File: src/rtl/uart_pkg.sv
// ---------------------------------------------------------------------------
// uart_pkg
// Shared definitions for the UART frame transmitter:
//   DEFAULT_CLK_DIV       default clk cycles per UART bit
//   FRAME_SOF / FRAME_EOF ASCII frame delimiters '<' and '>'
//   tx_state_e            byte-serializer FSM states
//   hex_ascii()           4-bit nibble -> uppercase ASCII hex digit
// ---------------------------------------------------------------------------
package uart_pkg;

   localparam int         DEFAULT_CLK_DIV = 54;
   localparam logic [7:0] FRAME_SOF       = 8'h3C;
   localparam logic [7:0] FRAME_EOF       = 8'h3E;

   typedef enum logic [2:0] {
      IDLE  = 3'd0,
      START = 3'd1,
      DATA  = 3'd2,
      STOP  = 3'd3,
      DONE  = 3'd4
   } tx_state_e;

   // 0-9 map to 0x30-0x39, A-F map to 0x41-0x46
   function automatic logic [7:0] hex_ascii(input logic [3:0] nib);
      logic [7:0] c;
      if (nib < 4'd10) begin
         c = 8'h30 + {4'h0, nib};
      end else begin
         c = 8'h37 + {4'h0, nib};
      end
      return c;
   endfunction

endpackage

File: src/rtl/uart_frame_tx_if.sv
// ---------------------------------------------------------------------------
// uart_frame_tx_if
// Request/status bundle of the UART frame transmitter.
//   start    frame request
//   bank     bank number placed in the frame header
//   data_in  payload, most significant byte sent first
//   txd      UART serial line (idle high)
//   busy     frame in progress
//   done     one-cycle pulse at end of frame
// master: requester side, slave: transmitter side.
// ---------------------------------------------------------------------------
interface uart_frame_tx_if #(
   parameter int DATA_BYTES = 32
);
   logic                    start;
   logic [7:0]              bank;
   logic [8*DATA_BYTES-1:0] data_in;
   logic                    txd;
   logic                    busy;
   logic                    done;

   modport master (output start, output bank, output data_in,
                   input  txd,   input  busy, input  done);

   modport slave  (input  start, input  bank, input  data_in,
                   output txd,   output busy, output done);
endinterface

File: src/rtl/uart_tx_byte.sv
// ---------------------------------------------------------------------------
// uart_tx_byte
// 8N1 byte serializer with a load/ready handshake. A byte offered with
// load while ready is high starts on the next cycle. ready is also high in
// the final cycle of a non-last stop bit, so consecutive bytes leave no
// idle gap. A byte flagged 'last' ends in DONE for exactly one cycle.
//   clk, rst_n  clock, asynchronous active-low reset
//   load        byte_in/last valid
//   last        byte being loaded is the final one of the frame
//   byte_in     byte to send
//   ready       a load this cycle is accepted
//   txd         serial output (registered, idle high)
//   busy        START/DATA/STOP in progress (registered)
//   done        one-cycle end-of-frame pulse (registered)
// ---------------------------------------------------------------------------
module uart_tx_byte
   import uart_pkg::*;
#(
   parameter int CLK_DIV = DEFAULT_CLK_DIV
) (
   input  logic       clk,
   input  logic       rst_n,
   input  logic       load,
   input  logic       last,
   input  logic [7:0] byte_in,
   output logic       ready,
   output logic       txd,
   output logic       busy,
   output logic       done
);

   localparam int                BAUD_W      = (CLK_DIV > 1) ? $clog2(CLK_DIV) : 1;
   localparam logic [BAUD_W-1:0] BAUD_RELOAD = BAUD_W'(CLK_DIV - 1);
   localparam logic [BAUD_W-1:0] BAUD_ZERO   = {BAUD_W{1'b0}};
   localparam logic [BAUD_W-1:0] BAUD_ONE    = BAUD_W'(1);

   tx_state_e         state_q, state_d;
   logic [BAUD_W-1:0] baud_q,  baud_d;
   logic [2:0]        bit_q,   bit_d;
   logic [7:0]        shift_q, shift_d;
   logic              last_q,  last_d;
   logic              txd_q,   txd_d;
   logic              busy_q,  busy_d;
   logic              done_q,  done_d;
   logic              bit_end_s;

   assign bit_end_s = (baud_q == BAUD_ZERO);
   assign ready     = (state_q == IDLE) || (state_q == DONE) ||
                      ((state_q == STOP) && bit_end_s && !last_q);
   assign txd       = txd_q;
   assign busy      = busy_q;
   assign done      = done_q;

   // Next-state, counter and registered-output computation
   always_comb begin
      state_d = state_q;
      baud_d  = baud_q;
      bit_d   = bit_q;
      shift_d = shift_q;
      last_d  = last_q;
      case (state_q)
         IDLE, DONE: begin
            if (load) begin
               state_d = START;
               baud_d  = BAUD_RELOAD;
               bit_d   = 3'd0;
               shift_d = byte_in;
               last_d  = last;
            end else begin
               state_d = IDLE;
            end
         end
         START: begin
            if (bit_end_s) begin
               state_d = DATA;
               baud_d  = BAUD_RELOAD;
               bit_d   = 3'd0;
            end else begin
               baud_d  = baud_q - BAUD_ONE;
            end
         end
         DATA: begin
            if (bit_end_s) begin
               baud_d = BAUD_RELOAD;
               if (bit_q == 3'd7) begin
                  state_d = STOP;
               end else begin
                  bit_d   = bit_q + 3'd1;
                  shift_d = {1'b0, shift_q[7:1]};
               end
            end else begin
               baud_d = baud_q - BAUD_ONE;
            end
         end
         STOP: begin
            if (bit_end_s) begin
               if (last_q) begin
                  state_d = DONE;
                  last_d  = 1'b0;
               end else if (load) begin
                  // back-to-back: next start bit follows with no gap
                  state_d = START;
                  baud_d  = BAUD_RELOAD;
                  bit_d   = 3'd0;
                  shift_d = byte_in;
                  last_d  = last;
               end else begin
                  state_d = IDLE;
               end
            end else begin
               baud_d = baud_q - BAUD_ONE;
            end
         end
         default: begin
            state_d = IDLE;
            baud_d  = BAUD_ZERO;
            bit_d   = 3'd0;
            last_d  = 1'b0;
         end
      endcase

      // outputs are decoded from the next state so they register cleanly
      case (state_d)
         START:   txd_d = 1'b0;
         DATA:    txd_d = shift_d[0];
         default: txd_d = 1'b1;
      endcase
      busy_d = (state_d == START) || (state_d == DATA) || (state_d == STOP);
      done_d = (state_d == DONE);
   end

   // Serializer state and output registers
   always_ff @(posedge clk or negedge rst_n) begin
      if (!rst_n) begin
         state_q <= IDLE;
         baud_q  <= BAUD_ZERO;
         bit_q   <= 3'd0;
         shift_q <= 8'h00;
         last_q  <= 1'b0;
         txd_q   <= 1'b1;
         busy_q  <= 1'b0;
         done_q  <= 1'b0;
      end else begin
         state_q <= state_d;
         baud_q  <= baud_d;
         bit_q   <= bit_d;
         shift_q <= shift_d;
         last_q  <= last_d;
         txd_q   <= txd_d;
         busy_q  <= busy_d;
         done_q  <= done_d;
      end
   end

endmodule

File: src/rtl/uart_frame_tx.sv
// ---------------------------------------------------------------------------
// uart_frame_tx
// Sends "<" + hex(bank) + hex(data_in) + ">" as 8N1 ASCII, nibbles MSB
// first, uppercase hex. bank/data_in are captured when start is accepted;
// further start requests are ignored until the frame finishes.
//   clk, rst_n  clock, asynchronous active-low reset
//   bus         uart_frame_tx_if slave: start/bank/data_in in,
//               txd/busy/done out
// ---------------------------------------------------------------------------
module uart_frame_tx
   import uart_pkg::*;
#(
   parameter int CLK_DIV    = DEFAULT_CLK_DIV,
   parameter int DATA_BYTES = 32
) (
   input  logic            clk,
   input  logic            rst_n,
   uart_frame_tx_if.slave  bus
);

   localparam int               NCHARS   = 4 + 2 * DATA_BYTES;
   localparam int               IDX_W    = $clog2(NCHARS);
   localparam int               PAY_W    = 8 * (DATA_BYTES + 1);
   localparam logic [IDX_W-1:0] IDX_LAST = IDX_W'(NCHARS - 1);
   localparam logic [IDX_W-1:0] IDX_ONE  = IDX_W'(1);
   localparam logic [IDX_W-1:0] IDX_ZERO = {IDX_W{1'b0}};

   // bank and payload in one shift register: the next hex nibble is always
   // the top nibble
   logic [PAY_W-1:0] payload_q, payload_d;
   logic [IDX_W-1:0] idx_q,     idx_d;
   logic             active_q,  active_d;
   logic             load_s;
   logic             last_s;
   logic [7:0]       byte_s;
   logic             ready_s;

   // Character sequencing: pick the next ASCII char whenever the serializer
   // can take one
   always_comb begin
      payload_d = payload_q;
      idx_d     = idx_q;
      active_d  = active_q;
      load_s    = 1'b0;
      last_s    = 1'b0;
      byte_s    = FRAME_SOF;
      if (active_q) begin
         if (ready_s) begin
            load_s = 1'b1;
            if (idx_q == IDX_LAST) begin
               byte_s   = FRAME_EOF;
               last_s   = 1'b1;
               active_d = 1'b0;
               idx_d    = IDX_ZERO;
            end else begin
               byte_s    = hex_ascii(payload_q[PAY_W-1 -: 4]);
               payload_d = {payload_q[PAY_W-5:0], 4'h0};
               idx_d     = idx_q + IDX_ONE;
            end
         end else begin
            load_s = 1'b0;
         end
      end else begin
         // only IDLE/DONE report ready while no frame is being sequenced
         if (bus.start && ready_s) begin
            load_s    = 1'b1;
            byte_s    = FRAME_SOF;
            payload_d = {bus.bank, bus.data_in};
            idx_d     = IDX_ONE;
            active_d  = 1'b1;
         end else begin
            load_s = 1'b0;
         end
      end
   end

   // Frame sequencing registers
   always_ff @(posedge clk or negedge rst_n) begin
      if (!rst_n) begin
         payload_q <= {PAY_W{1'b0}};
         idx_q     <= IDX_ZERO;
         active_q  <= 1'b0;
      end else begin
         payload_q <= payload_d;
         idx_q     <= idx_d;
         active_q  <= active_d;
      end
   end

   uart_tx_byte #(
      .CLK_DIV (CLK_DIV)
   ) u_tx_byte (
      .clk     (clk),
      .rst_n   (rst_n),
      .load    (load_s),
      .last    (last_s),
      .byte_in (byte_s),
      .ready   (ready_s),
      .txd     (bus.txd),
      .busy    (bus.busy),
      .done    (bus.done)
   );

endmodule

File: src/flat_wrapper.sv
// flat-port wrapper written by rule: the top's interface ports become plain ports
module uart_frame_tx_flat import uart_pkg::*;
#(
   parameter int CLK_DIV    = DEFAULT_CLK_DIV,
   parameter int DATA_BYTES = 32
)
  (clk, rst_n, bus_start, bus_bank, bus_data_in, bus_txd, bus_busy, bus_done);
  uart_frame_tx_if #(.DATA_BYTES(DATA_BYTES)) bus_i ();
  input  logic clk;
  input  logic rst_n;
  input wire logic [$bits(bus_i.start)-1:0] bus_start;
  input wire logic [$bits(bus_i.bank)-1:0] bus_bank;
  input wire logic [$bits(bus_i.data_in)-1:0] bus_data_in;
  output wire logic [$bits(bus_i.txd)-1:0] bus_txd;
  output wire logic [$bits(bus_i.busy)-1:0] bus_busy;
  output wire logic [$bits(bus_i.done)-1:0] bus_done;
  assign bus_i.start = bus_start;
  assign bus_i.bank = bus_bank;
  assign bus_i.data_in = bus_data_in;
  assign bus_txd = bus_i.txd;
  assign bus_busy = bus_i.busy;
  assign bus_done = bus_i.done;
  uart_frame_tx #(.CLK_DIV(CLK_DIV), .DATA_BYTES(DATA_BYTES)) u_core (.clk(clk), .rst_n(rst_n), .bus(bus_i));
endmodule
File: config.mk
export PLATFORM = asap7
export DESIGN_NAME = uart_frame_tx_flat
export DESIGN_NICKNAME = d
export VERILOG_FILES = /design/src/rtl/uart_pkg.sv /design/src/rtl/uart_frame_tx_if.sv /design/src/rtl/uart_tx_byte.sv /design/src/rtl/uart_frame_tx.sv /design/src/flat_wrapper.sv
export SDC_FILE = /design/constraint.sdc
export NUM_CORES = 1
export LEC_CHECK = 0
export ABC_CLOCK_PERIOD_IN_PS = 620
export BUFFER_PORTS_ARGS = -buffer_cell BUFx3_ASAP7_75t_R
export CORE_UTILIZATION = 40
export CORNER = BC
export CTS_CLUSTER_DIAMETER = 10
export CTS_CLUSTER_SIZE = 8
export DETAILED_ROUTE_END_ITERATION = 16
export GPL_ROUTABILITY_DRIVEN = 0
export MAX_ROUTING_LAYER = M5
export SYNTH_ARGS = -nofsm -noshare
export SYNTH_HDL_FRONTEND = slang
export SYNTH_SLANG_ARGS = --single-unit
File: constraint.sdc
# times in ps, capacitances in fF
create_clock -name clk -period 620 [get_ports clk]
set_clock_uncertainty 15 [all_clocks]
set_input_delay 0 -clock clk [delete_from_list [all_inputs] [get_ports clk]]
set_output_delay 0 -clock clk [all_outputs]
set_load 5 [all_outputs]
Word-level counts from Yosys, hierarchy flattened
Index checks and enable logic that the tools add are counted.

Output and inout bits: 3. Input bits: 267. Logic and storage cells: 109. Flip-flop bits (word level): 296.

Equality and inequality tests: 19. Bitwise operators: 1. Muxes and demuxes: 52. Add/subtract/negate cells: 5. Reduce and logical (&&, ||, !) cells: 19. Magnitude comparators: 1.

Operator list (number): $mux 264 (4); $mux 8 (9); $mux 3 (11); $mux 7 (4); $mux 6 (4); $pmux 3 s4 (2); $pmux 8 s3 (1); $pmux 6 s3 (1); $add 6x4->7 const A (2); $mux 1 (14); $ne 2x2->1 const B (7); $eq 3x2->1 const B (4); $reduce_and 5->1 (2); $eq 3x3->1 const B (3); $add 7x1->7 const B (1); $eq 7x7->1 const B (1); $eq 3x1->1 const B (2); $logic_not 6->1 (1); $reduce_and 3->1 (2); $sub 6x1->6 const B (1); $logic_or 1x1->1 (4); $lt 4x4->1 const B (1); $reduce_or 2->1 (2); $add 3x1->3 const B (1); 11 further kinds (13).

Longest topological paths before layout
Gate-level depths: netlist of run 1.

Depth after elaboration: 14. Gate-level depth with buffers: 10. Depth with buffers taken out: 6.

Modules after synthesis
From an unflattened synthesis of run 1, not the netlist that was laid out.

Cells, all modules: 1121. Area total of the unflattened synthesis: 217.125 um2.

Modules (own cells, without submodules): uart_frame_tx (sequential area each 103.110 um2, cells each 955, area each 194.133 um2, instances 1); uart_tx_byte (sequential area each 8.719 um2, cells each 166, area each 22.993 um2, instances 1).

Worst setup path after synthesis of run 1
OpenSTA, ideal clock, no wires.

Path kind: register to register. Start: register u_core.u_tx_byte.baud_q[1]. End: register u_core.payload_q[261]. Cell stages (with the launch flop): 11. Clock period less this slack: 265.1 ps. Path buffers: 4. Path slack: 354.9 ps. Data arrival time: 243.2 ps. Setup time: 7.0 ps. Data required time: 598.0 ps. Cell sequence: DFFASRHQNx1 AND3x1 BUFx6f AND5x2 OA21x2 BUFx6f OA21x2 BUFx6f BUFx6f OA211x2 AOI21x1.

Cells in the longest elaborated chain, start to end: 7. Elaborated cells on any way between the ends: 8. Classes of those cells: 1 x eq/ne; 7 x reduce/logical.

Ends and longest elaborated chain: start, declared (RTL line uart_tx_byte.sv:38) `logic [BAUD_W-1:0] baud_q, baud_d;`; start signal, assigned (RTL line uart_tx_byte.sv:145) `baud_q <= baud_d;`; $logic_not 6->1 (*) (RTL line uart_tx_byte.sv:47) `assign bit_end_s = (baud_q == BAUD_ZERO);`; $logic_and 1x1->1 (*) (2 in series) (RTL line uart_tx_byte.sv:49) `((state_q == STOP) && bit_end_s && !last_q);`; $logic_or 1x1->1 (*) (RTL line uart_tx_byte.sv:48) `assign ready = (state_q == IDLE) || (state_q == DONE) ||`; $logic_and 1x1->1 (RTL line uart_frame_tx.sv:65) `if (bus.start && ready_s) begin`; $reduce_bool 2->1 (no source line); $reduce_and 3->1 (no source line) (*); end signal, assigned (RTL line uart_frame_tx.sv:80) `payload_q <= {PAY_W{1'b0}};`; end signal, assigned (RTL line uart_frame_tx.sv:84) `payload_q <= payload_d;`; end, declared (RTL line uart_frame_tx.sv:30) `logic [PAY_W-1:0] payload_q, payload_d;`.

Every way passes the cells marked *; elsewhere a longest branch is shown, timed or not. A chain may end at the register's enable or synchronous reset.

Worst setup path in the final report of run 1
Start: register u_core.active_q. End: register u_core.payload_q[142].

Cells in the longest elaborated chain, start to end: 2. Elaborated cells on any way between the ends: 5. Classes of those cells: 2 x eq/ne; 1 x mux; 2 x reduce/logical.

Ends and longest elaborated chain: start, declared (RTL line uart_frame_tx.sv:32) `logic active_q, active_d;`; start signal, assigned (RTL line uart_frame_tx.sv:86) `active_q <= active_d;`; $ne 2x2->1 (no source line) or $reduce_bool 2->1 (tied branches); $reduce_and 3->1 (no source line).

Parallel ways exist; a longest one is shown, timed or not.

==> impl_metrics.yaml, run 1 <==
routing:
  wl_m2_um: 2176
  vias: 19690
  vias_per_cell: 6.578
  firstDrtPassIters: 6
  route.m3.wl_um: 2827
  drcViolationCount: 0
  drtIter0Drc: 609
  route.m4.wl_um: 548
  ant_nets: 0
  wl_per_cell_um: 1.917
  wl_um: 5737
timing:
  fin_crit_sh: 0.8318
  period_minus_slack_ps: 515.7
  slew_headroom: -0.2547
  slew_viol_final: 102
  hold_viol: 213
  tns_ps: 0
  holdWs_ps: -60.40
  fmax_mhz: 1939
  rsz0062_at_grt: "no"
  timing.final.ws_setup_ps: 104.3
  tightest_slew_ps: 401.5
  setup_viol: 0
layout:
  syn_to_final_growth_pct: 50.39
  final_nets: 3084
  n_antenna_cell: 0
  drive_gt1_frac: 0.5523
  layout_commonest_cell: "BUFx2"
  final_util: 0.6084
  layout_common_cells: "BUFx2 (919), DFFASRHQNx1 (295), TIEHIx1 (295)"
cts:
  clockRootBuffer: "BUFx8"
  cts_tree: "built"
  clockBufferDepth: 3
  cts_buffers: 42
  cts.sinks: 295
  clkLatencyLatePin_ps: 73
  post-cts-setup-buffers: 0
  cts.clk_slew.worst_paths_ps: 8
  htreeDepth: 2
pwr:
  comb_power_share: 0.463
  switchingPower_mw: 1.557
  peakVddDrop_uv: 6618
  powerDensity_mw_per_mm2: 13510
  p_clk_frac: 0.200
  power_frac_seq: 0.337
  p_leak_nw: 200.6
  p_int_mw: 3.009
  p_sw_frac: 0.3409
die:
  die-width_um: 25.70
  io_pins: 270
  core-area_sq_um: 555.6
  dieArea_sq_um: 660.6
  initial_core_util: 0.4045
  rows: 87
  die_h_um: 25.70
placed_design:
  port_buffers: 269
  pre_cts_slack_ps: 253.4
  dp_hpwl_um: 3289
setup_path:
  worst_setup_path_end_kind: "flop"
  worst-r2r-cell-count: 8
  worstPathRequired_ps: 658
  slowest_delay_ps: 99
  startpoint: "u_core.active_q"
  worstSetupStartpointType: "flop"
  crit_fanout: 173
  crit_arrival_ps: 554
  crit_chain: "NAND2x1, OA21x2, OA21x2, BUFx6f, OA211x2, BUFx2, AOI21x1, BUFx2"
  crit_slowest_cell: "OA211x2"
  reg2reg_from: "u_core.active_q"
  crit_type: "reg2reg"
synthesis:
  yosys_warnings: 1
  synth_cells: 1401
  synth_area_per_cell_sq_um: 0.1604
  synth_area_sq_um: 224.8
  ys_seq_elements: 295
  ys_types: 34
  synth-seq-area-share: 0.4976
global_route:
  grt_overflow: 0
  grt_usage: 0.1240
  grt_max_degree: 174
  grt_pass1_wl_um: 8384
  grt_pass1_vias: 16380
min_path:
  hold_start: "bus_data_in[245]"
  hold_depth: 4
  min_path_type: "in2reg"
status:
  status: "finished, violations left"
  violations: "hold timing, slew limit"
flow_run:
  drv_cap: 0
-- metrics by stage --
stage                     total power, mW  std cells  hold WS, ps  area [sq um]
final                               4.566       2993       -60.40         338.0
after CTS                           4.180       2492       -64.34         301.2
after global placement              2.986       2027       -7.927         257.1
after global routing                4.713       2993       -62.70         338.0
after floorplan                     2.845       1695       -40.79         237.6
after detailed placement            3.001       2027       -8.986         257.1
-- synthesized netlist by cell type --
cell type    number  area [sq um]
OA21x2           18         1.837
NAND2x1         270         23.62
NAND3x1           3        0.4811
OR3x1             9        0.7873
OA22x2            2        0.2916
AO22x1            4        0.5249
AND2x2            8        0.6998
DFFASRHQNx1     295         111.8
BUFx3             1       0.08748
AND5x1            1        0.1166
OR2x2             8        0.6998
OA211x2         266         31.03
AOI22x1           2        0.2916
AO32x1            8        0.9331
OAI21x1          14         1.633
INVx1            40         1.750
AND3x2            1        0.1021
OAI22x1           2        0.2916
AND3x1           13         1.137
AND5x2            1        0.2916
TIEHIx1           1       0.04374
NOR2x1           11        0.9623
AND4x1            4        0.4082
OR5x1             1        0.1166
AOI21x1         259         30.21
BUFx2           100         7.290
OA33x2            1        0.1458
AOI211x1          2        0.3499
AO21x1           24         2.100
AO211x2           1        0.2333
AO221x1           3        0.4374
OR4x1             2        0.2041
BUFx6f           24         3.499
XNOR2x2           2        0.3208
-- cells by family (layout without fill, tap and decap cells) --
logic type / Yosys count / after routing / synth area share
compound gates: 606 / 606 / 0.3128
xor+xnor: 2 / 2 / 0.001427
buf+inv: 165 / 1289 / 0.05618
flops: 295 / 295 / 0.4976
other cells: 1 / 295 / 0.0001946
simple gates: 332 / 332 / 0.1318
-- metal layers --
layer | part of all wire | GRT usage | vias up
M3 | 0.49 | 0.1821 | 1055
M6 | 0 | - | 0
M4 | 0.096 | 0.02860 | 197
M7 | 0 | - | -
M1 | - | - | 7531
M5 | 0.032 | 0.02231 | 0
M2 | 0.38 | 0.2356 | 10910
-- worst max-delay path: cells and delay by family, from the launching register on --
family,cells,cell delay [ps]
flip-flops,1,92
AND/OR/NAND/NOR,1,35
AO/OA/AOI/OAI,4,170
buffers and inverters,3,55
-- registers in the layout, summed over array words and instances, names as in the netlist --
| name | flops |
|---|---|
| u_core.idx_q | 7 |
| u_core.u_tx_byte.baud_q | 6 |
| u_core.u_tx_byte.txd | 1 |
| u_core.u_tx_byte.shift_q | 8 |
| u_core.payload_q | 264 |
| u_core.active_q | 1 |
| u_core.u_tx_byte.busy | 1 |
| u_core.u_tx_byte.state_q | 2 |
| u_core.u_tx_byte.bit_q | 3 |
| u_core.u_tx_byte.done | 1 |
| u_core.u_tx_byte.last_q | 1 |
-- power by group through the flow --
stage               combinational, mW  clock (mW)  sequential [mW]
finish                           2.11       0.915             1.54
global route                     2.20       0.950             1.56
detailed placement               1.46           0             1.54
global placement                 1.44           0             1.54
floorplan                        1.35           0             1.49
CTS                              1.73       0.922             1.53
-- final cells by class --
type                    instances  area (sq um)
fillers                      2733         217.6
flip-flops and latches        295         111.8
multi-input cells             940         100.3
repair buffers               1203         92.70
tie cells                     295         12.90
clock buffers                  43         12.82
well taps                     174         5.074
inverters                      40         1.750
clock inverters                 3        0.6707
-- path summary, 6_finish.rpt --
check	slack, ps	endpoint
worst max-delay path	104	u_core.payload_q[142]
worst min-delay path	-60	u_core.payload_q[245]
worst max register to register	104	u_core.payload_q[142]
worst min register to register	23	u_core.payload_q[229]
max in group asynchronous	453	u_core.u_tx_byte.txd
min in group asynchronous	4	u_core.payload_q[165]
-- what timing repair did --
item / 4_1_cts / 5_1_grt
endpoints found under the setup margin: 0 / 0
endpoints found under the hold margin: 405 / 289
hold buffers: 419 / 500
Note: power is estimated with default switching activity, not from simulation.
==> inputs of run 2 (changes only) <==
ABC_AREA = 1   (was default)
ABC_CLOCK_PERIOD_IN_PS = 509   (was 620)
clock period = 509 ps   (was 620 ps; I/O delays follow)
==> run 2 against run 1 <==
  * The run still ends with hold timing, slew limit unresolved
  * Die area up 2.5%
  * Synthesized cell count up 18%
  * Sequential share of layout area down 1.6 points
  * Worst hold slack better by 1.6 ps
  * Via count up 4.6%
  * Non-clock buffer count up 134
  * Largest cell class unchanged
  * Worst setup slack worse by 33 ps
  * Combinational power down 4%
==> impl_metrics.yaml, run 2 <==
timing:
  period_minus_slack_ps: 437.7
  slew_viol_final: 63
  setup_viol: 0
  holdWs_ps: -58.84
  tns_ps: 0
  hold_viol: 286
  tightest_slew_ps: 417.2
  fmax_mhz: 2285
  slew_headroom: -0.3039
  rsz0062_at_grt: "no"
  fin_crit_sh: 0.8599
synthesis:
  synth_area_leader_cell: "DFFASRHQNx1"
  synth-seq-area-share: 0.4846
  yosys_warnings: 1
  synth_area_per_cell_sq_um: 0.1393
  synth-main-ff-cell: "DFFASRHQNx1"
  yosys-top-cells-area: "DFFASRHQNx1 (48%), AO21x1 (21%), NOR2x1 (21%)"
  yosys.cell_count.top_type: "AO21x1"
  async_reset_ff_frac: 1.000
  synth_top_area_frac: 0.4846
  ys_seq_elements: 295
  ys_top_cells_by_count: "AO21x1 (549), NOR2x1 (543), DFFASRHQNx1 (295), BUFx2 (82), INVx1 (44)"
  synth_cells: 1657
  synth_area_sq_um: 230.8
  ys_types: 29
layout:
  largest_register_ffs: 264
  layout_common_cells: "BUFx2 (1,042), AO21x1 (549), NOR2x1 (543)"
  layout_commonest_cell: "BUFx2"
  drive_gt1_frac: 0.4409
  final_nets: 3481
  reg.largest.list: "u_core.payload_q (264), u_core.u_tx_byte.shift_q (8), u_core.idx_q (7)"
  top_register: "u_core.payload_q"
  n_antenna_cell: 0
  syn_to_final_growth_pct: 54.02
  area.sequential_sq_um: 111.8
  multi_input_area_sq_um: 107.1
  fillCellCount: 2938
setup_path:
  worst_r2r_endpoint: "u_core.payload_q[114]"
  worst-r2r-cell-count: 6
  path_delay_family: "buffers and inverters"
  crit_slowest_cell: "BUFx6f"
  crit_buf_inv: 4
  r2r_slack_ps: 71
  crit_arrival_ps: 486
  worstPathRequired_ps: 557
  slowest_delay_ps: 68
  reg2reg_from: "u_core.active_q"
  crit_chain: "BUFx6f, BUFx6f, AO21x1, BUFx2, AO21x1, BUFx2"
  worst_setup_path_end_kind: "flop"
  crit_fanout: 136
  crit_type: "reg2reg"
  worstSetupStartpointType: "flop"
routing:
  vias_per_cell: 6.070
  wl_um: 5668
  ant_nets: 0
  drcViolationCount: 0
  wl_per_cell_um: 1.671
  drtIter0Drc: 547
  firstDrtPassIters: 4
  vias: 20590
cts:
  clockBufferDepth: 3
  cts_buffers: 42
  cts.sinks: 295
  cts.clk_slew.worst_paths_ps: 8
  clockRootBuffer: "BUFx8"
  clkLatencyLatePin_ps: 72
  cts_tree: "built"
  htreeDepth: 2
pwr:
  switchingPower_mw: 1.454
  power_frac_seq: 0.307
  p_int_mw: 3.114
  p_leak_nw: 190.7
  powerDensity_mw_per_mm2: 12850
  comb_power_share: 0.445
  p_sw_frac: 0.3183
  p_clk_frac: 0.248
  peakVddDrop_uv: 3814
die:
  rows: 88
  initial_core_util: 0.4051
  die_h_um: 26.02
  die-width_um: 26.02
  core-area_sq_um: 569.7
  io_pins: 270
  dieArea_sq_um: 677.0
min_path:
  min_path_type: "in2reg"
  hold_depth: 3
  hold_start: "bus_data_in[4]"
  min_to: "u_core.payload_q[4]"
global_route:
  grt_overflow: 0
  grt_pass1_wl_um: 8431
  grt_usage: 0.1221
  grt_pass1_vias: 17330
  grt_max_degree: 137
placed_design:
  port_buffers: 269
  dp_hpwl_um: 3339
status:
  violations: "hold timing, slew limit"
  status: "finished, violations left"
flow_run:
  drv_cap: 0
-- run 2: cell types whose count changed after synthesis, moves of 9 or more --
cell,previous run,this run
NAND2x1,270,22
BUFx6f,24,0
BUFx4f,0,21
BUFx3,1,15
AOI21x1,259,6
NOR2x1,11,543
BUFx2,100,82
OA211x2,266,0
OR3x1,9,0
AO21x1,24,549
-- run 2: worst reg2reg max path: stages (launching register included) --
cell and delay (ps):
DFFASRHQNx1 52, BUFx6f 31, BUFx6f 166, AO21x1 124, BUFx2 15, AO21x1 14, BUFx2 14
-- run 2: cell families (layout without fill, tap and decap cells) --
kind of cell,Yosys count,count (layout),share of synthesized area
simple gates,602,602,0.2319
other cells,1,295,0.0001895
compound gates,587,587,0.2272
xor+xnor,7,7,0.004865
flops,295,295,0.4846
buf+inv,165,1430,0.05130
-- run 2: worst max path at each step --
stage	from	to	cells past startpoint
after floorplan	u_core.u_tx_byte.state_q[0]	u_core.payload_q[263]	9
after global routing	u_core.u_tx_byte.baud_q[0]	u_core.payload_q[169]	10
after detailed placement	u_core.u_tx_byte.baud_q[0]	u_core.payload_q[67]	9
after CTS	u_core.u_tx_byte.baud_q[0]	u_core.payload_q[65]	10
after global placement	u_core.u_tx_byte.baud_q[0]	u_core.payload_q[71]	9
final	u_core.active_q	u_core.payload_q[114]	6
-- run 2: repair_timing --
action,4_1_cts,5_1_grt
setup buffers,0,0
setup endpoints to repair,0,0
hold buffers,474,568
endpoints found under the hold margin,402,286
-- run 2: layout make-up --
cell class | instances | share of cell area
Clock inverter | 2 | 0.001641
Clock buffer | 44 | 0.03696
Multi-Input combinational cell | 1196 | 0.3012
Sequential cell | 295 | 0.3146
Tap cell | 176 | 0.01444
Timing Repair Buffer | 1337 | 0.2889
Inverter | 47 | 0.005907
Tie cell | 295 | 0.03630
-- run 2: layer usage --
| layer | routed length [um] | up-vias | global-route usage |
|---|---|---|---|
| M7 | 0 | - | - |
| M3 | 2773 | 1039 | 0.1833 |
| M5 | 253 | 0 | 0.02935 |
| M2 | 2115 | 11070 | 0.2223 |
| M1 | - | 8250 | - |
| M6 | 0 | 0 | - |
| M4 | 524 | 227 | 0.02596 |
-- run 2: through the flow --
step	area (sq um)	util	setup WS, ps	power (mW)	std cells
finish	355.4	0.6239	71.32	4.569	3392
detailed placement	265.6	0.4663	127.6	2.743	2304
floorplan	243.6	-	246.7	2.576	1951
global route	355.4	0.6239	91.25	4.727	3392
global placement	265.6	0.4663	135.8	2.729	2304
CTS	314.0	0.5512	111.2	4.192	2824
-- run 2: power by group through the flow --
stage	combinational, mW	sequential, mW	clock, mW
finish	2.03	1.40	1.13
global route	2.13	1.42	1.18
CTS	1.65	1.40	1.14
detailed placement	1.34	1.41	0
global placement	1.32	1.41	0
floorplan	1.19	1.38	0
==> inputs of run 3 (changes only) <==
ABC_CLOCK_PERIOD_IN_PS = 435   (was 509)
clock period = 435 ps   (was 509 ps; I/O delays follow)
==> run 3 against run 2 <==
  * The run ends with hold timing unresolved
  * Total power up 16%
  * Count of clock-buffer cells in the layout stayed put
  * Final area is 0.16% higher
  * Non-clock buffer count grew 4
  * Worst hold slack better by 2.4 ps
  * Worst setup slack got worse by 63 ps
  * Maximum frequency increased by 2.6%
  * Core utilization up 0.10 points
  * Global-route usage increased by 0.11 points
  * Register-to-register slack worse by 63 ps
==> impl_metrics.yaml, run 3 (synthesized netlist as in run 2, its figures left out) <==
global_route:
  grt_usage: 0.1232
  grt_overflow: 0
  grt_pass1_vias: 17370
  grt_max_degree: 130
  grt_pass1_wl_um: 8500
min_path:
  hold_depth: 3
  min_path_type: "in2reg"
  hold_start: "bus_data_in[245]"
  min_to: "u_core.payload_q[245]"
routing:
  wl_m2_um: 2127
  wl_um: 5708
  vias_per_cell: 6.117
  wl_per_cell_um: 1.681
  firstDrtPassIters: 4
  top_layer: "M5"
  drtIter0Drc: 475
  vias: 20770
  route.m4.wl_um: 541
  ant_nets: 0
  drcViolationCount: 0
  route.m3.wl_um: 2818
pwr:
  p_leak_nw: 192.0
  p_int_mw: 3.634
  switchingPower_mw: 1.682
  peakVddDrop_uv: 4319
  comb_power_share: 0.447
  p_sw_frac: 0.3163
  p_clk_frac: 0.245
  powerDensity_mw_per_mm2: 14930
  power_frac_seq: 0.309
layout:
  area.sequential_sq_um: 111.8
  n_antenna_cell: 0
  drive_gt1_frac: 0.4414
  fillCellCount: 2876
  layout_common_cells: "BUFx2 (1,043), AO21x1 (549), NOR2x1 (543)"
  syn_to_final_growth_pct: 54.26
  layout_commonest_cell: "BUFx2"
  reg.largest.list: "u_core.payload_q (264), u_core.u_tx_byte.shift_q (8), u_core.idx_q (7)"
  final_util: 0.6249
  top_register: "u_core.payload_q"
  largest_register_ffs: 264
  multi_input_area_sq_um: 107.1
  fin_cells: 3395
  final_nets: 3485
cts:
  clockBufferDepth: 3
  cts_buffers: 42
  cts.clk_slew.worst_paths_ps: 8
  htreeDepth: 2
  cts.sinks: 295
  post-cts-setup-buffers: 0
  cts_resized: 0
  clockRootBuffer: "BUFx8"
  clkLatencyLatePin_ps: 71
  cts_tree: "built"
  hold_buffers: 474
setup_path:
  reg2reg_from: "u_core.active_q"
  crit_arrival_ps: 464
  r2r_slack_ps: 8
  startpoint: "u_core.active_q"
  worstSetupStartpointType: "flop"
  worstPathRequired_ps: 472
  worst-r2r-cell-count: 10
  worst_r2r_endpoint: "u_core.payload_q[200]"
  worst_setup_path_end_kind: "flop"
  crit_type: "reg2reg"
  crit_fanout: 76
timing:
  rsz0062_at_grt: "no"
  fmax_mhz: 2344
  tns_ps: 0
  fin_crit_sh: 0.9807
  tightest_slew_ps: 244.9
  period_minus_slack_ps: 426.6
  slew_viol_final: 0
  setup_viol: 0
  holdWs_ps: -56.47
  hold_viol: 285
  slew_headroom: 0.2348
die:
  io_pins: 270
  initial_core_util: 0.4051
  die_h_um: 26.02
  rows: 88
  die-width_um: 26.02
  core-area_sq_um: 569.7
  dieArea_sq_um: 677.0
placed_design:
  dp_hpwl_um: 3338
  dp.cells: 2305
  port_buffers: 269
status:
  status: "finished, violations left"
  violations: "hold timing"
flow_run:
  drv_cap: 0
[run 3: layout make-up]
class | instances | area share
timing repair buffer | 1341 | 0.2913
tap | 176 | 0.01442
tie | 295 | 0.03625
clock buffer | 44 | 0.03690
sequential | 295 | 0.3141
multi-input combinational | 1196 | 0.3007
clock inverter | 1 | 0.0004096
inverter | 47 | 0.005898
[run 3: worst max-delay path by stage]
stage,end,cells after the start
4_1_cts,u_core.payload_q[65],10
2_1_floorplan,u_core.payload_q[263],9
6_report,u_core.payload_q[200],10
5_1_grt,u_core.payload_q[211],10
3_3_place_gp,u_core.payload_q[53],9
3_5_place_dp,u_core.payload_q[66],9
[run 3: power groups by stage]
| stage | Clock, mW | Combinational, mW | Sequential (mW) |
|---|---|---|---|
| after floorplan | 0 | 1.40 | 1.62 |
| after global placement | 0 | 1.55 | 1.64 |
| after detailed placement | 0 | 1.56 | 1.65 |
| after CTS | 1.31 | 1.91 | 1.64 |
| after global routing | 1.35 | 2.49 | 1.66 |
| final | 1.30 | 2.37 | 1.64 |
[run 3: critical path: stages, from the launching register on]
cell         delay, ps
DFFASRHQNx1         47
BUFx6f              18
BUFx16f             16
BUFx16f             34
BUFx6f              40
BUFx16f             38
NOR2x1              18
AO21x1              15
BUFx2               13
AO21x1              12
BUFx2               13
[run 3: per-layer routing]
metal | GRT usage | up-vias
M1 | - | 8257
M2 | 0.2230 | 11230
M3 | 0.1843 | 1052
M4 | 0.02790 | 224
M5 | 0.03006 | 0
M6 | - | 0
M7 | - | -
[run 3: per-stage QoR]
step / setup WS [ps] / total power, mW / instance area, sq um / hold WS [ps]
global placement: 85.10 / 3.194 / 265.8 / -5.251
finish: 8.401 / 5.316 / 356.0 / -56.47
global route: 18.31 / 5.503 / 356.0 / -60.22
detailed placement: 79.82 / 3.206 / 265.8 / -5.587
CTS: 61.09 / 4.867 / 313.6 / -64.16
floorplan: 172.7 / 3.014 / 243.6 / -40.79
